**config.mk**
```make
export PLATFORM = ihp-sg13g2
export DESIGN_NAME = link_tx_sched
export DESIGN_NICKNAME = d
export VERILOG_FILES = /design/src/rtl/link_tx_sched_pkg.sv /design/src/rtl/link_tx_watchdog.sv /design/src/rtl/link_tx_sched.sv
export SDC_FILE = /design/constraint.sdc
export NUM_CORES = 1
export LEC_CHECK = 0
export ABC_AREA = 1
export ABC_CLOCK_PERIOD_IN_PS = 1450
export BUFFER_PORTS_ARGS = -buffer_cell sg13g2_buf_2
export CAP_MARGIN = 40
export CORE_MARGIN = 24
export CORE_UTILIZATION = 35
export CTS_CLUSTER_SIZE = 7
export DETAILED_ROUTE_END_ITERATION = 16
export PLACE_DENSITY = 0.64
export SYNTH_ARGS = -nofsm -noshare
export SYNTH_HDL_FRONTEND = slang
export SYNTH_SLANG_ARGS = --single-unit
```
**constraint.sdc**
```tcl
create_clock -name clk -period 1.45 [get_ports clk]
set_input_delay 0.0725 -clock clk [delete_from_list [all_inputs] [get_ports clk]]
set_output_delay 0.0725 -clock clk [all_outputs]
set_load 0.01 [all_outputs]
```
**src/rtl/link_tx_sched_pkg.sv**
```systemverilog
// link_tx_sched_pkg: shared link-layer TX scheduler state encoding and default timing constants
package link_tx_sched_pkg;

    typedef enum logic [1:0] {
        ST_IDLE,
        ST_GNT_TO,
        ST_GNT_LT,
        ST_GAP
    } tx_state_e;

    localparam int DEF_IPG_CYCLES     = 2;
    localparam int DEF_TIMEOUT_CYCLES = 1024;
    localparam int DEF_STARVE_MAX     = 4;

    function automatic logic is_gnt(tx_state_e s);
        return (s == ST_GNT_TO) || (s == ST_GNT_LT);
    endfunction

endpackage

```
**src/rtl/link_tx_watchdog.sv**
```systemverilog
// link_tx_watchdog: beat-cleared stall counter that strobes expiry after TIMEOUT_CYCLES idle cycles
module link_tx_watchdog
    import link_tx_sched_pkg::*;
#(
    parameter int TIMEOUT_CYCLES = DEF_TIMEOUT_CYCLES
) (
    input  logic clk,
    input  logic rst_n,
    input  logic active_i,
    input  logic beat_i,
    output logic expire_o
);

    localparam int CW = $clog2(TIMEOUT_CYCLES + 1);

    logic [CW-1:0] cnt_q, cnt_d;

    // Held at zero while inactive, so each new grant starts counting from zero
    always_comb begin
        cnt_d    = (!active_i || beat_i) ? '0 : cnt_q + 1'b1;
        expire_o = active_i && !beat_i && (cnt_q == CW'(TIMEOUT_CYCLES - 1));
    end

    // Stall counter register
    always_ff @(posedge clk or negedge rst_n) begin
        if (!rst_n) cnt_q <= '0;
        else        cnt_q <= cnt_d;
    end

endmodule

```
**src/rtl/link_tx_sched.sv**
```systemverilog
// link_tx_sched: arbitrates token/handshake vs data packets onto the TX mux with IPG and stall abort
module link_tx_sched
    import link_tx_sched_pkg::*;
#(
    parameter int IPG_CYCLES     = DEF_IPG_CYCLES,
    parameter int TIMEOUT_CYCLES = DEF_TIMEOUT_CYCLES,
    parameter int STARVE_MAX     = DEF_STARVE_MAX
) (
    input  logic clk,
    input  logic rst_n,
    input  logic to_req_i,
    input  logic lt_req_i,
    output logic to_gnt_o,
    output logic lt_gnt_o,
    output logic tx_data_on_o,
    input  logic tx_lp_beat_i,
    input  logic tx_lp_eop_en_i,
    output logic busy_o,
    output logic tx_timeout_o
);

    localparam int SW = $clog2(STARVE_MAX + 1);
    localparam int GW = $clog2(IPG_CYCLES + 2);

    tx_state_e     state_q, state_d;
    logic [SW-1:0] starve_q, starve_d;
    logic [GW-1:0] gap_q, gap_d;
    logic          to_gnt_q, lt_gnt_q, tx_data_on_q, busy_q, tx_timeout_q;
    logic          timeout_d, in_gnt, expire;

    assign in_gnt = is_gnt(state_q);

    link_tx_watchdog #(
        .TIMEOUT_CYCLES(TIMEOUT_CYCLES)
    ) u_wdog (
        .clk     (clk),
        .rst_n   (rst_n),
        .active_i(in_gnt),
        .beat_i  (tx_lp_beat_i),
        .expire_o(expire)
    );

    // Arbitration, packet hold and gap sequencing; EOP takes precedence over watchdog expiry
    always_comb begin
        state_d   = state_q;
        starve_d  = starve_q;
        gap_d     = gap_q;
        timeout_d = 1'b0;
        case (state_q)
            ST_IDLE: begin
                if (lt_req_i && (!to_req_i || starve_q == SW'(STARVE_MAX))) begin
                    state_d  = ST_GNT_LT;
                    starve_d = '0;
                end else if (to_req_i) begin
                    state_d  = ST_GNT_TO;
                    starve_d = lt_req_i ? starve_q + 1'b1 : '0;
                end else begin
                    starve_d = '0;
                end
            end
            ST_GNT_TO, ST_GNT_LT: begin
                if (tx_lp_eop_en_i || expire) begin
                    state_d   = (IPG_CYCLES == 0) ? ST_IDLE : ST_GAP;
                    gap_d     = '0;
                    timeout_d = !tx_lp_eop_en_i;
                end
            end
            ST_GAP: begin
                gap_d   = gap_q + 1'b1;
                state_d = (gap_q == GW'(IPG_CYCLES - 1)) ? ST_IDLE : ST_GAP;
            end
            default: state_d = ST_IDLE;
        endcase
    end

    // State, counters and registered outputs decoded from the next state
    always_ff @(posedge clk or negedge rst_n) begin
        if (!rst_n) begin
            state_q      <= ST_IDLE;
            starve_q     <= '0;
            gap_q        <= '0;
            to_gnt_q     <= 1'b0;
            lt_gnt_q     <= 1'b0;
            tx_data_on_q <= 1'b0;
            busy_q       <= 1'b0;
            tx_timeout_q <= 1'b0;
        end else begin
            state_q      <= state_d;
            starve_q     <= starve_d;
            gap_q        <= gap_d;
            to_gnt_q     <= state_d == ST_GNT_TO;
            lt_gnt_q     <= state_d == ST_GNT_LT;
            tx_data_on_q <= state_d == ST_GNT_LT;
            busy_q       <= state_d != ST_IDLE;
            tx_timeout_q <= timeout_d;
        end
    end

    assign to_gnt_o     = to_gnt_q;
    assign lt_gnt_o     = lt_gnt_q;
    assign tx_data_on_o = tx_data_on_q;
    assign busy_o       = busy_q;
    assign tx_timeout_o = tx_timeout_q;

endmodule

```
; ---- Word-level counts from Yosys, hierarchy flattened
; Cells that the tools add are included.
[op_classes]
n_addsub = 3
n_reduce_logical = 16
n_eq_ne = 9
n_mux = 13
[op_table]
columns = op, n
row1 = $add 11x1->11 const B, 1
row2 = $eq 11x10->1 const B, 1
row3 = $mux 11, 1
row4 = $mux 2, 5
row5 = $mux 3, 3
row6 = $eq 2x1->1 const B, 3
row7 = $eq 2x2->1 const B, 3
row8 = $pmux 2 s3, 1
row9 = $logic_not 1->1, 4
row10 = $logic_or 1x1->1, 4
row11 = $pmux 2 s2, 1
row12 = $reduce_bool 2->1, 2
row13 = $add 3x1->3 const B, 1
row14 = $eq 3x3->1 const B, 1
row15 = $logic_and 1x1->1, 3
row16 = $add 2x1->2 const B, 1
row17 = $logic_not 2->1, 1
row18 = $mux 1, 2
row19 = $ne 2x2->1 const B, 1
row20 = $reduce_and 2->1, 1
row21 = $reduce_or 2->1, 1
[word_totals]
regBits = 22
elab_cells = 49
output_inout_bits = 5

; ---- Longest topological paths before layout
; Gate-level depths: netlist of run 1.
[logic_depth]
depth_word = 8
depth_mapped = 10
mapped_depth_nobuf = 10

; ---- Cells and area by module
; A second synthesis of run 1 with hierarchy kept.
[unflattened]
cells_unflattened = 121
hier_area_um2 = 1912.3
[by_module_without_submodules]
columns = module, n_inst, cells_per_inst, area_per_inst_um2
row1 = link_tx_sched, 1, 62, 987.0
row2 = link_tx_watchdog, 1, 59, 925.3

; ---- Worst setup path after synthesis of run 1
; Ideal clock, no wire load.
[synth_timing]
path_type = reg-to-reg
startpoint = reg u_wdog.cnt_q[0]
endpoint = reg to_gnt_q, in the netlist to_gnt_o
setup_time_ns = 0.118
synth_period_minus_slack_ns = 1.135
required_time_ns = 1.332
stages_incl_launch_ff = 10
t_arrival_ns = 1.018
slack_ns = 0.315
path_cell_list = dfrbpq_1 -> nand2_2 -> nor3_2 -> nand4_1 -> nor3_2 -> nand3_1 -> nand3_1 -> nand2_2 -> nand2_1 -> nor2_1
[synth_via]
elab_chain_len = 6
[synth_lines]
columns = element, line
row1 = from (decl), link_tx_watchdog.sv:16  ; logic [CW-1:0] cnt_q, cnt_d;
row2 = from (signal assigned), link_tx_watchdog.sv:27  ; else cnt_q <= cnt_d;
row3 = $eq 11x10->1, link_tx_watchdog.sv:21  ; expire_o = active_i && !beat_i && (cnt_q == CW'(TIMEOUT_CYCLES - 1));
row4 = $logic_and 1x1->1, link_tx_watchdog.sv:21
row5 = $logic_or 1x1->1, link_tx_sched.sv:62  ; if (tx_lp_eop_en_i || expire) begin
row6 = $mux 2, link_tx_sched.sv:62
row7 = $pmux 2 s3, link_tx_sched.sv:49  ; case (state_q)
row8 = net state_d[1], link_tx_sched.sv:25  ; tx_state_e state_q, state_d;
row9 = $eq 2x1->1, link_tx_sched.sv:91  ; to_gnt_q <= state_d == ST_GNT_TO;
row10 = to (signal assigned), link_tx_sched.sv:82  ; to_gnt_q <= 1'b0;
row11 = to (signal assigned), link_tx_sched.sv:91
row12 = to (decl), link_tx_sched.sv:28  ; logic to_gnt_q, lt_gnt_q, tx_data_on_q, busy_q, tx_timeout_q;
; The timed path passes the listed nets, and every way through them passes these cells.
; A chain may end at the register's enable or synchronous reset.

; ---- Final worst setup path of run 1
[layout_timing]
startpoint = reg u_wdog.cnt_q[0]
endpoint = reg tx_data_on_q, in the netlist tx_data_on_o
[layout_via]
elab_chain_len = 6
[layout_lines]
columns = element, line
row1 = $eq 11x10->1, link_tx_watchdog.sv:21
row2 = $logic_and 1x1->1, link_tx_watchdog.sv:21
row3 = $logic_or 1x1->1, link_tx_sched.sv:62
row4 = $mux 2, link_tx_sched.sv:62
row5 = $pmux 2 s3, link_tx_sched.sv:49
row6 = net state_d[0], link_tx_sched.sv:25
row7 = $eq 2x2->1, link_tx_sched.sv:93  ; tx_data_on_q <= state_d == ST_GNT_LT;
row8 = to (signal assigned), link_tx_sched.sv:84  ; tx_data_on_q <= 1'b0;
row9 = to (signal assigned), link_tx_sched.sv:93
row10 = to (decl), link_tx_sched.sv:28
; The timed path passes the listed nets, and every way through them passes these cells.

==> metrics.md, run 1 <==
| Metric | Value |
|---|---|
| CTS tree | `built` |
| Deepest clock path buffer count | `2` |
| Cts hold-fix bufs | `0` |
| Top cell type's share of synthesized area | `60.4%` |
| Synth top area cells | `dfrbpq_1 (60%), nor2_1 (6.9%), nand2_1 (6.1%), nor3_1 (5.1%), inv_1 (4.9%)` |
| Arr. time, crit path | `1.42 ns` |
| Yosys cell types | `18` |
| Die height | `119 um` |
| Antenna cells | `0` |
| DR iter-0 viols | `40` |
| Register area share after synthesis | `60.4%` |
| P&R area growth vs syn | `13.1%` |
| Clk root buf | `buf_4` |
| CP Class | `reg2reg` |
| Mapped Area | `1790 um2` |
| Die area | `14,300 um2` |
| Grt total ovfl | `0` |
| Ys flop type | `dfrbpq_1` |
| GPL Wtd Cong | `0.468` |
| Routed len/inst | `19.2 um` |
| Status | `finished, final reports clean` |
| Worst slew margin | `91.5%` |
| Nets | `140` |
| Vias per Instance | `5.61` |
| Actual slew at the worst max-slew pin | `0.214 ns` |
| Class of the worst hold path | `in2reg` |
| Clock slew at reported path FFs | `0.04 ns` |
| Final TNS setup | `0 ns` |
| Num rows | `18` |
| Post-synth top area cell | `dfrbpq_1` |
| Final setup vio count | `0` |
| Total track usage | `2.73%` |
| Initial antenna violation count | `0` |
| Peak VDD IR | `5.25 mV` |
| Max Fclk | `746 MHz` |
| I/O Buffers | `10` |
| Clk sinks | `22` |
| H-tree levels | `2` |
| Worst-skew pair later-pin latency | `0.19 ns` |
| Core area | `4830 um2` |
| Global-route wire length before repair | `4.11 mm` |
| Slack of the critical path | `0.110 ns` |
| DP Worst Slack | `0.162 ns` |
| Fin. max-slew vios | `0` |
| Top-count cell post-synth | `dfrbpq_1` |
| DR vias | `752` |
| Setup crit start kind | `flip-flop` |
| Fin crit share | `92.4%` |
| Net Count, Synth | `115` |
| Fraction of layout instances using a drive strength above 1 | `17.2%` |
| Power Dens Cells | `820 nW/um2` |
| DPL Wire Length | `1.97 mm` |
| Syn avg cell area | `16.4 um2` |
| Worst setup EP type | `flip-flop` |
| Most common library cells after synthesis | `dfrbpq_1 (22), nor2_1 (17), inv_1 (16)` |
| Pins over their fanout limit | `0` |
| Dpl cells | `122` |
| Yosys Warn Count | `1` |
| Final Hold Fails | `0` |
| Drc violations | `0` |
| I/O pin count | `11` |
| First-pass detailed-route iteration total | `4` |
| Worst endpoint required time | `1.53 ns` |
| Pin count of the biggest net entering global routing | `9` |
| Final Critical Period | `1.34 ns` |
| Vias in the first global route | `720` |
| Initial Util | `36.9%` |
| Max FO, Critical Path | `5` |
| Post-Layout Cell Count | `134` |
| Final Skew | `0.00333 ns` |
| Lkg Pwr | `182 nW` |
| N_taps | `0` |
| Filler cell count | `307` |
| Synthesized flop and latch total | `22` |
| Layout Utilization | `41.8%` |
| Routed Antenna Nets | `0` |
| Power Total | `0.00166 W` |
| Post-Synthesis Cells | `109` |
| CTS buffer count | `5` |
| Max-cap violations | `0` |
| Final wirelength | `2.58 mm` |
| Die width | `119 um` |
-- registers in the layout, summed over array words and instances, names as in the netlist --
name,flops
busy_o,1
gap_q,2
state_q,2
to_gnt_o,1
u_wdog.cnt_q,11
tx_data_on_o,1
tx_timeout_o,1
starve_q,3
-- layer usage --
layer | routed length [um] | global-route usage (%) | vias up
Metal1 | - | - | 413
Metal2 | 1360 | 6.40 | 331
Metal3 | 1180 | 4.69 | 8
Metal4 | 37 | 0 | 0
Metal5 | 0 | 0 | -
-- worst paths after layout --
check / endpoint / cells after the start / from / slack (ns)
max: tx_data_on_o / 9 / u_wdog.cnt_q[0] / 0.11
min: tx_timeout_o / 2 / tx_lp_eop_en_i / 0.009
max reg2reg: tx_data_on_o / 9 / u_wdog.cnt_q[0] / 0.11
min reg2reg: u_wdog.cnt_q[0] / 1 / u_wdog.cnt_q[0] / 0.27
max in group asynchronous: u_wdog.cnt_q[2] / 2 / rst_n / 1.12
min in group asynchronous: state_q[1] / 2 / rst_n / 0.28
-- cell usage in the layout, fill, tap and decap left out --
cell / instances
nor3_2: 2
xor2_1: 1
nand3_1: 6
nand2_1: 15
nor2_1: 17
buf_1: 9
nand4_1: 1
dfrbpq_1: 21
o21ai_1: 3
a21oi_1: 7
nand2b_1: 1
xnor2_1: 1
buf_2: 10
inv_1: 18
buf_4: 5
nor2_2: 1
dfrbpq_2: 1
a21o_1: 1
inv_2: 1
nor3_1: 10
nand2_2: 3
-- through the flow --
stage / hold slack [ns] / area (um2)
final: 0.00899 / 2020
after global routing: 0.00770 / 2020
after CTS: 0.00731 / 1980
after detailed placement: 0.211 / 1900
after global placement: 0.210 / 1900
after floorplan: 0.128 / 1790
-- logic make-up after synthesis --
group           after synthesis  synth area share (%)
flops                        22                  60.4
compound gates               11                  5.79
buf+inv                      18                  5.69
xor+xnor                      2                  1.63
simple gates                 56                  26.5
-- area by class of cell --
class,instances,area [um2],area share (%)
Sequential cell,22,1080,53.5
Multi-Input combinational cell,69,606,30.0
Timing Repair Buffer,19,156,7.73
Inverter,17,94.3,4.67
Clock buffer,5,72.6,3.59
Clock inverter,2,10.9,0.539
-- critical path, stage by stage (launching register included) --
cell and delay [ns]:
dfrbpq_2 0.20, nand2_2 0.07, nor3_2 0.14, nand4_1 0.21
nor3_2 0.16, nand3_1 0.21, nand3_1 0.09, nand2_2 0.07
nand2_1 0.05, nor2_1 0.03
-- where the power goes --
part | internal (W) | switching, W
combinational | 0.000120 | 0.000195
sequential | 0.00102 | 0.0000648
clock | 0.000131 | 0.000126
-- repair_timing --
item | 4_1_cts | 5_1_grt
endpoints found under the setup margin | 0 | 6
resized for setup | 0 | 1
setup buffers | 0 | 5
No activity file was read; power rests on OpenSTA's default activity.
==> inputs of run 2 (changes only) <==
--- a/config.mk
+++ b/config.mk
@@ -6,14 +6,14 @@
 export NUM_CORES = 1
 export LEC_CHECK = 0
 export ABC_AREA = 1
-export ABC_CLOCK_PERIOD_IN_PS = 1450
+export ABC_CLOCK_PERIOD_IN_PS = 1150
 export BUFFER_PORTS_ARGS = -buffer_cell sg13g2_buf_2
 export CAP_MARGIN = 40
 export CORE_MARGIN = 24
 export CORE_UTILIZATION = 35
 export CTS_CLUSTER_SIZE = 7
 export DETAILED_ROUTE_END_ITERATION = 16
-export PLACE_DENSITY = 0.64
+export PLACE_DENSITY = 0.66
 export SYNTH_ARGS = -nofsm -noshare
 export SYNTH_HDL_FRONTEND = slang
 export SYNTH_SLANG_ARGS = --single-unit
==> constraint.sdc (replaced) <==
create_clock -name clk -period 1.15 [get_ports clk]
set_input_delay 0.0575 -clock clk [delete_from_list [all_inputs] [get_ports clk]]
set_output_delay 0.0575 -clock clk [all_outputs]
set_load 0.01 [all_outputs]
==> run 2 against run 1 <==
  * Worst setup slack worse by 0.11 ns
  * Worst hold slack gained 0.043 ns
  * Flip-flop and latch count unchanged
  * Critical path type unchanged
  * Largest power group unchanged
  * Clock power is 33% higher
  * Wire length rose by 8.5%
==> metrics.md, run 2 (same netlist as run 1, synthesis figures left out) <==
| Metric | Value |
|---|---|
| Dpl cells | `128` |
| Top reg by flops | `u_wdog.cnt_q` |
| DP Worst Slack | `0.00828 ns` |
| Top sig layer | `Metal4` |
| Fin crit share | `99.9%` |
| Initial Util | `36.9%` |
| Die area | `14,300 um2` |
| Initial antenna violation count | `0` |
| Filler cell count | `299` |
| Actual slew at the worst max-slew pin | `0.217 ns` |
| Grt total ovfl | `0` |
| Global-route wire length before repair | `4.43 mm` |
| CTS buffer count | `5` |
| Hold path depth | `3` |
| Reg area | `1080 um2` |
| Worst endpoint required time | `1.22 ns` |
| Clock slew at reported path FFs | `0.05 ns` |
| Total track usage | `2.83%` |
| DPL Wire Length | `2.05 mm` |
| Vias in the first global route | `818` |
| Worst setup EP type | `flip-flop` |
| CP Class | `reg2reg` |
| Most frequent cells in the layout | `dfrbpq_1 (19), inv_1 (17), nor2_1 (16)` |
| Drc violations | `0` |
| Largest regs | `u_wdog.cnt_q (11), starve_q (3)` |
| Die width | `119 um` |
| Final wirelength | `2.80 mm` |
| Die height | `119 um` |
| Fin. max-slew vios | `0` |
| Max FO, Critical Path | `4` |
| Pins over their fanout limit | `0` |
| Max reg flops | `11` |
| Reg2reg path depth | `8` |
| P&R area growth vs syn | `18.2%` |
| Max Fclk | `870 MHz` |
| Worst-skew pair later-pin latency | `0.19 ns` |
| Pin count of the biggest net entering global routing | `9` |
| DR iter-0 viols | `64` |
| Area of the multi-input gates | `621 um2` |
| Crit-path cells | `nand2_2 > nor3_2 > nand4_1 > nor3_2 > nand3_1 > nand3_1 > nand2_2 > nor2_1` |
| GPL Wtd Cong | `0.469` |
| RSZ-0062 raised after global routing | `yes` |
| Clk root buf | `buf_4` |
| Worst slew margin | `91.3%` |
| Post-Layout Cell Count | `142` |
| Core area | `4830 um2` |
| Power Dens Cells | `1020 nW/um2` |
| Clk sinks | `22` |
| Fraction of layout instances using a drive strength above 1 | `22.5%` |
| Arr. time, crit path | `1.22 ns` |
| N_taps | `0` |
| Vias per Instance | `5.80` |
| Layout Utilization | `43.7%` |
| Worst-path cell with the longest stage delay | `dfrbpq_2` |
| Routed len/inst | `19.7 um` |
| WHS | `0.0520 ns` |
| Metal2 WL | `1.48 mm` |
| Final Hold Fails | `0` |
| Max-cap violations | `0` |
| Routed Antenna Nets | `0` |
| Setup crit start kind | `flip-flop` |
| CP peak stage delay | `0.20 ns` |
| WL Metal3 | `1.27 mm` |
| First-pass detailed-route iteration total | `4` |
| DR vias | `824` |
| Final Skew | `0.00581 ns` |
| Num rows | `18` |
| I/O Buffers | `10` |
| Antenna cells | `0` |
| Slack of the critical path | `0.00106 ns` |
| Final setup vio count | `0` |
| Nets | `148` |
| Peak VDD IR | `3.20 mV` |
| Most common cell after layout, fill and taps aside | `dfrbpq_1` |
| WL Metal4 | `45 um` |
| Final Critical Period | `1.15 ns` |
| Lkg Pwr | `178 nW` |
| I/O pin count | `11` |
| H-tree levels | `2` |
| Status | `finished, final reports clean` |
| CTS tree | `built` |
| Deepest clock path buffer count | `2` |
| Class of the worst hold path | `in2reg` |
## run 2: stage by stage
stage	instance area, um2	TNS (ns)	total power [W]
global placement	1940	0	0.00177
CTS	2040	0	0.00213
floorplan	1790	0	0.00164
global route	2110	-1.12	0.00227
finish	2110	0	0.00216
detailed placement	1940	0	0.00179
## run 2: per-layer routing
| layer | up-vias | global-route usage, % |
|---|---|---|
| Metal1 | 427 | - |
| Metal3 | 12 | 4.99 |
| Metal5 | - | 0 |
| Metal2 | 385 | 6.47 |
| Metal4 | 0 | 0 |
## run 2: cell type report
type	instances	area share [%]
clock buffer	5	3.44
clock inverter	2	0.516
inverter	17	4.56
multi-input combinational	69	29.4
sequential	22	51.3
timing repair buffer	27	10.7
## run 2: worst paths after layout
| path | start | to | slack [ns] |
|---|---|---|---|
| worst max-delay path | u_wdog.cnt_q[0] | to_gnt_o | 0.001 |
| min in group asynchronous | rst_n | starve_q[2] | 0.08 |
| max in group asynchronous | rst_n | u_wdog.cnt_q[3] | 0.78 |
| worst min-delay path | to_req_i | starve_q[1] | 0.05 |
| worst max register to register | u_wdog.cnt_q[0] | to_gnt_o | 0.001 |
| worst min register to register | starve_q[1] | starve_q[1] | 0.30 |
## run 2: what timing repair did
action / in CTS / in global routing
endpoints found under the hold margin: 1 / 0
pin swaps: 0 / 2
hold buffers: 1 / 0
resized for setup: 1 / 9
setup buffers: 0 / 6
endpoints found under the setup margin: 2 / 10
cloned: 0 / 0
## run 2: worst max-delay path: cells and delay by family, from the launching register on
family / cells / cell delay (ns)
flops: 1 / 0.20
simple gates: 8 / 0.82
## run 2: where the power goes
group / total [W] / switching (W) / internal, W
combinational: 0.000449 / 0.000272 / 0.000177
sequential: 0.00136 / 0.0000774 / 0.00129
clock: 0.000343 / 0.000177 / 0.000166
==> inputs of run 3 (changes only) <==
--- a/config.mk
+++ b/config.mk
@@ -9,11 +9,14 @@
 export ABC_CLOCK_PERIOD_IN_PS = 1150
 export BUFFER_PORTS_ARGS = -buffer_cell sg13g2_buf_2
 export CAP_MARGIN = 40
+export CELL_PAD_IN_SITES_DETAIL_PLACEMENT = 1
+export CELL_PAD_IN_SITES_GLOBAL_PLACEMENT = 1
 export CORE_MARGIN = 24
 export CORE_UTILIZATION = 35
 export CTS_CLUSTER_SIZE = 7
 export DETAILED_ROUTE_END_ITERATION = 16
-export PLACE_DENSITY = 0.66
+export GPL_ROUTABILITY_DRIVEN = 0
+export PLACE_DENSITY = 0.77
 export SYNTH_ARGS = -nofsm -noshare
 export SYNTH_HDL_FRONTEND = slang
 export SYNTH_SLANG_ARGS = --single-unit
==> run 3 against run 2 <==
  * Clock power is 3% lower
  * Combinational power rose by 12%
  * Via count down 8.9%
  * Utilization fell by 0.34 points
==> metrics.md, run 3 (same netlist as run 1, synthesis figures left out) <==
| Metric | Value |
|---|---|
| Status | `finished, final reports clean` |
| CP Class | `reg2reg` |
| Worst-path cell with the longest stage delay | `dfrbpq_2` |
| Clock slew at reported path FFs | `0.04 ns` |
| Arr. time, crit path | `1.21 ns` |
| Power Dens Cells | `1050 nW/um2` |
| CP peak stage delay | `0.20 ns` |
| Routed len/inst | `22.6 um` |
| Peak VDD IR | `5.79 mV` |
| Dpl cells | `128` |
| Sequential Power Share | `62.1%` |
| DP Worst Slack | `-0.00591 ns` |
| Switching portion of total power | `25.2%` |
| I/O Buffers | `10` |
| Pin count of the biggest net entering global routing | `9` |
| Final Hold Fails | `0` |
| Slack of the critical path | `0.0267 ns` |
| Worst setup EP type | `flip-flop` |
| Metal2 WL | `1.97 mm` |
| Filler cell count | `339` |
| Fraction of layout instances using a drive strength above 1 | `23.9%` |
| Antenna cells | `0` |
| Die area | `14,300 um2` |
| Crit-path cells | `nand2_2 > nor3_2 > nand4_1 > nor3_2 > nand3_1 > nand3_1 > nand2_2 > nand2_2 > nor2_2` |
| WL Metal4 | `26 um` |
| Global-route wire length before repair | `5.04 mm` |
| Worst endpoint required time | `1.23 ns` |
| Max Fclk | `890 MHz` |
| Nets | `144` |
| Final wirelength | `3.12 mm` |
| Layout Utilization | `43.3%` |
| Final Skew | `0.00186 ns` |
| H-tree levels | `2` |
| Reg2reg end | `tx_data_on_o` |
| Core area | `4830 um2` |
| Max reg flops | `11` |
| DPL Wire Length | `2.41 mm` |
| Setup crit start kind | `flip-flop` |
| Initial antenna violation count | `0` |
| P&R area growth vs syn | `17.3%` |
| Hold path depth | `3` |
| Deepest clock path buffer count | `2` |
| Reg2reg path depth | `9` |
| WL Metal3 | `1.13 mm` |
| Final Critical Period | `1.12 ns` |
| Max FO, Critical Path | `4` |
| Clock share of power | `15.0%` |
| Routed Antenna Nets | `0` |
| Fin. max-slew vios | `0` |
| Comb power frac | `22.9%` |
| Final setup vio count | `0` |
| Placed Area | `1940 um2` |
| Max-cap violations | `0` |
| Fin area | `2090 um2` |
| Class of the worst hold path | `in2reg` |
| Pins over their fanout limit | `0` |
| Num rows | `18` |
| Die height | `119 um` |
| Vias per Instance | `5.44` |
| First-pass detailed-route iteration total | `4` |
| DR iter-0 viols | `35` |
| I/O pin count | `11` |
| Reg2reg start | `u_wdog.cnt_q[0]` |
| Initial Util | `36.9%` |
| Top reg by flops | `u_wdog.cnt_q` |
| CTS tree | `built` |
| DR vias | `751` |
| Hold path start | `to_req_i` |
| Total track usage | `3.39%` |
| Most common cell after layout, fill and taps aside | `dfrbpq_1` |
| Clk sinks | `22` |
| Lkg Pwr | `167 nW` |
| Grt total ovfl | `0` |
| N_taps | `0` |
| Die width | `119 um` |
| Fin crit share | `97.7%` |
| Pint | `0.00164 W` |
| CP dominant cell by count | `nand2_2` |
| Actual slew at the worst max-slew pin | `0.224 ns` |
| Hold endpoint | `starve_q[1]` |
| RSZ-0062 raised after global routing | `yes` |
| Worst-skew pair later-pin latency | `0.19 ns` |
| Most frequent cells in the layout | `dfrbpq_1 (19), inv_1 (18), nor2_1 (15)` |
| Vias in the first global route | `816` |
| Largest regs | `u_wdog.cnt_q (11), starve_q (3)` |
| Switching power | `0.000555 W` |
| Drc violations | `0` |
| CTS buffer count | `5` |
| Post-Layout Cell Count | `138` |
| Clk root buf | `buf_4` |
| R2r setup slk | `0.03 ns` |
| Worst slew margin | `91.0%` |
-- run 3: layout make-up --
cell class                 count  area (um2)  share of cell area [%]
sequential                    22        1080                    51.7
clock buffer                   5        72.6                    3.47
timing repair buffer          23         194                    9.27
clock inverter                 2        10.9                   0.520
multi-input combinational     69         639                    30.5
inverter                      17        94.3                    4.51
-- run 3: power by group through the flow --
stage | sequential, W | clock, W | combinational, W
floorplan | 0.00136 | 0 | 0.000277
global route | 0.00138 | 0.000377 | 0.000563
CTS | 0.00136 | 0.000341 | 0.000439
finish | 0.00137 | 0.000331 | 0.000503
detailed placement | 0.00137 | 0 | 0.000427
global placement | 0.00136 | 0 | 0.000405
-- run 3: worst max path at each step --
| stage | start | depth (start not counted) | slack, ns | end |
|---|---|---|---|---|
| detailed placement | u_wdog.cnt_q[0] | 9 | -0.006 | gap_q[0] |
| CTS | u_wdog.cnt_q[0] | 9 | 0.01 | gap_q[0] |
| finish | u_wdog.cnt_q[0] | 9 | 0.03 | tx_data_on_o |
| global placement | u_wdog.cnt_q[0] | 9 | 0.06 | tx_data_on_o |
| floorplan | u_wdog.cnt_q[0] | 9 | 0.01 | to_gnt_o |
| global route | u_wdog.cnt_q[0] | 9 | -0.09 | tx_data_on_o |
-- run 3: metrics by stage --
| stage | setup TNS [ns] | power (W) | hold slack, ns |
|---|---|---|---|
| after floorplan | 0 | 0.00164 | 0.113 |
| after global placement | 0 | 0.00177 | 0.196 |
| after detailed placement | -0.00591 | 0.00180 | 0.195 |
| after CTS | 0 | 0.00214 | 0.0592 |
| after global routing | -0.497 | 0.00232 | 0.0634 |
| final | 0 | 0.00220 | 0.0669 |
-- run 3: repair_timing --
item | 4_1_cts | 5_1_grt
resized for setup | 1 | 10
cloned | 0 | 0
hold buffers | 1 | 0
hold endpoints to repair | 1 | 0
setup endpoints to repair | 2 | 9
pin swaps | 0 | 1
setup buffers | 1 | 2
-- run 3: worst max-delay path: cells and delay by family, from the launching register on --
kind,cells,cell delay [ns]
and+or+nand+nor,9,0.81
DFF,1,0.20
-- run 3: routing by layer --
metal   global-route usage, %  up-vias  part of all wire [%]
Metal5                      0        -                     0
Metal4                      0        0                  0.83
Metal2                   9.10      322                    63
Metal1                      -      423                     -
Metal3                   4.96        6                    36
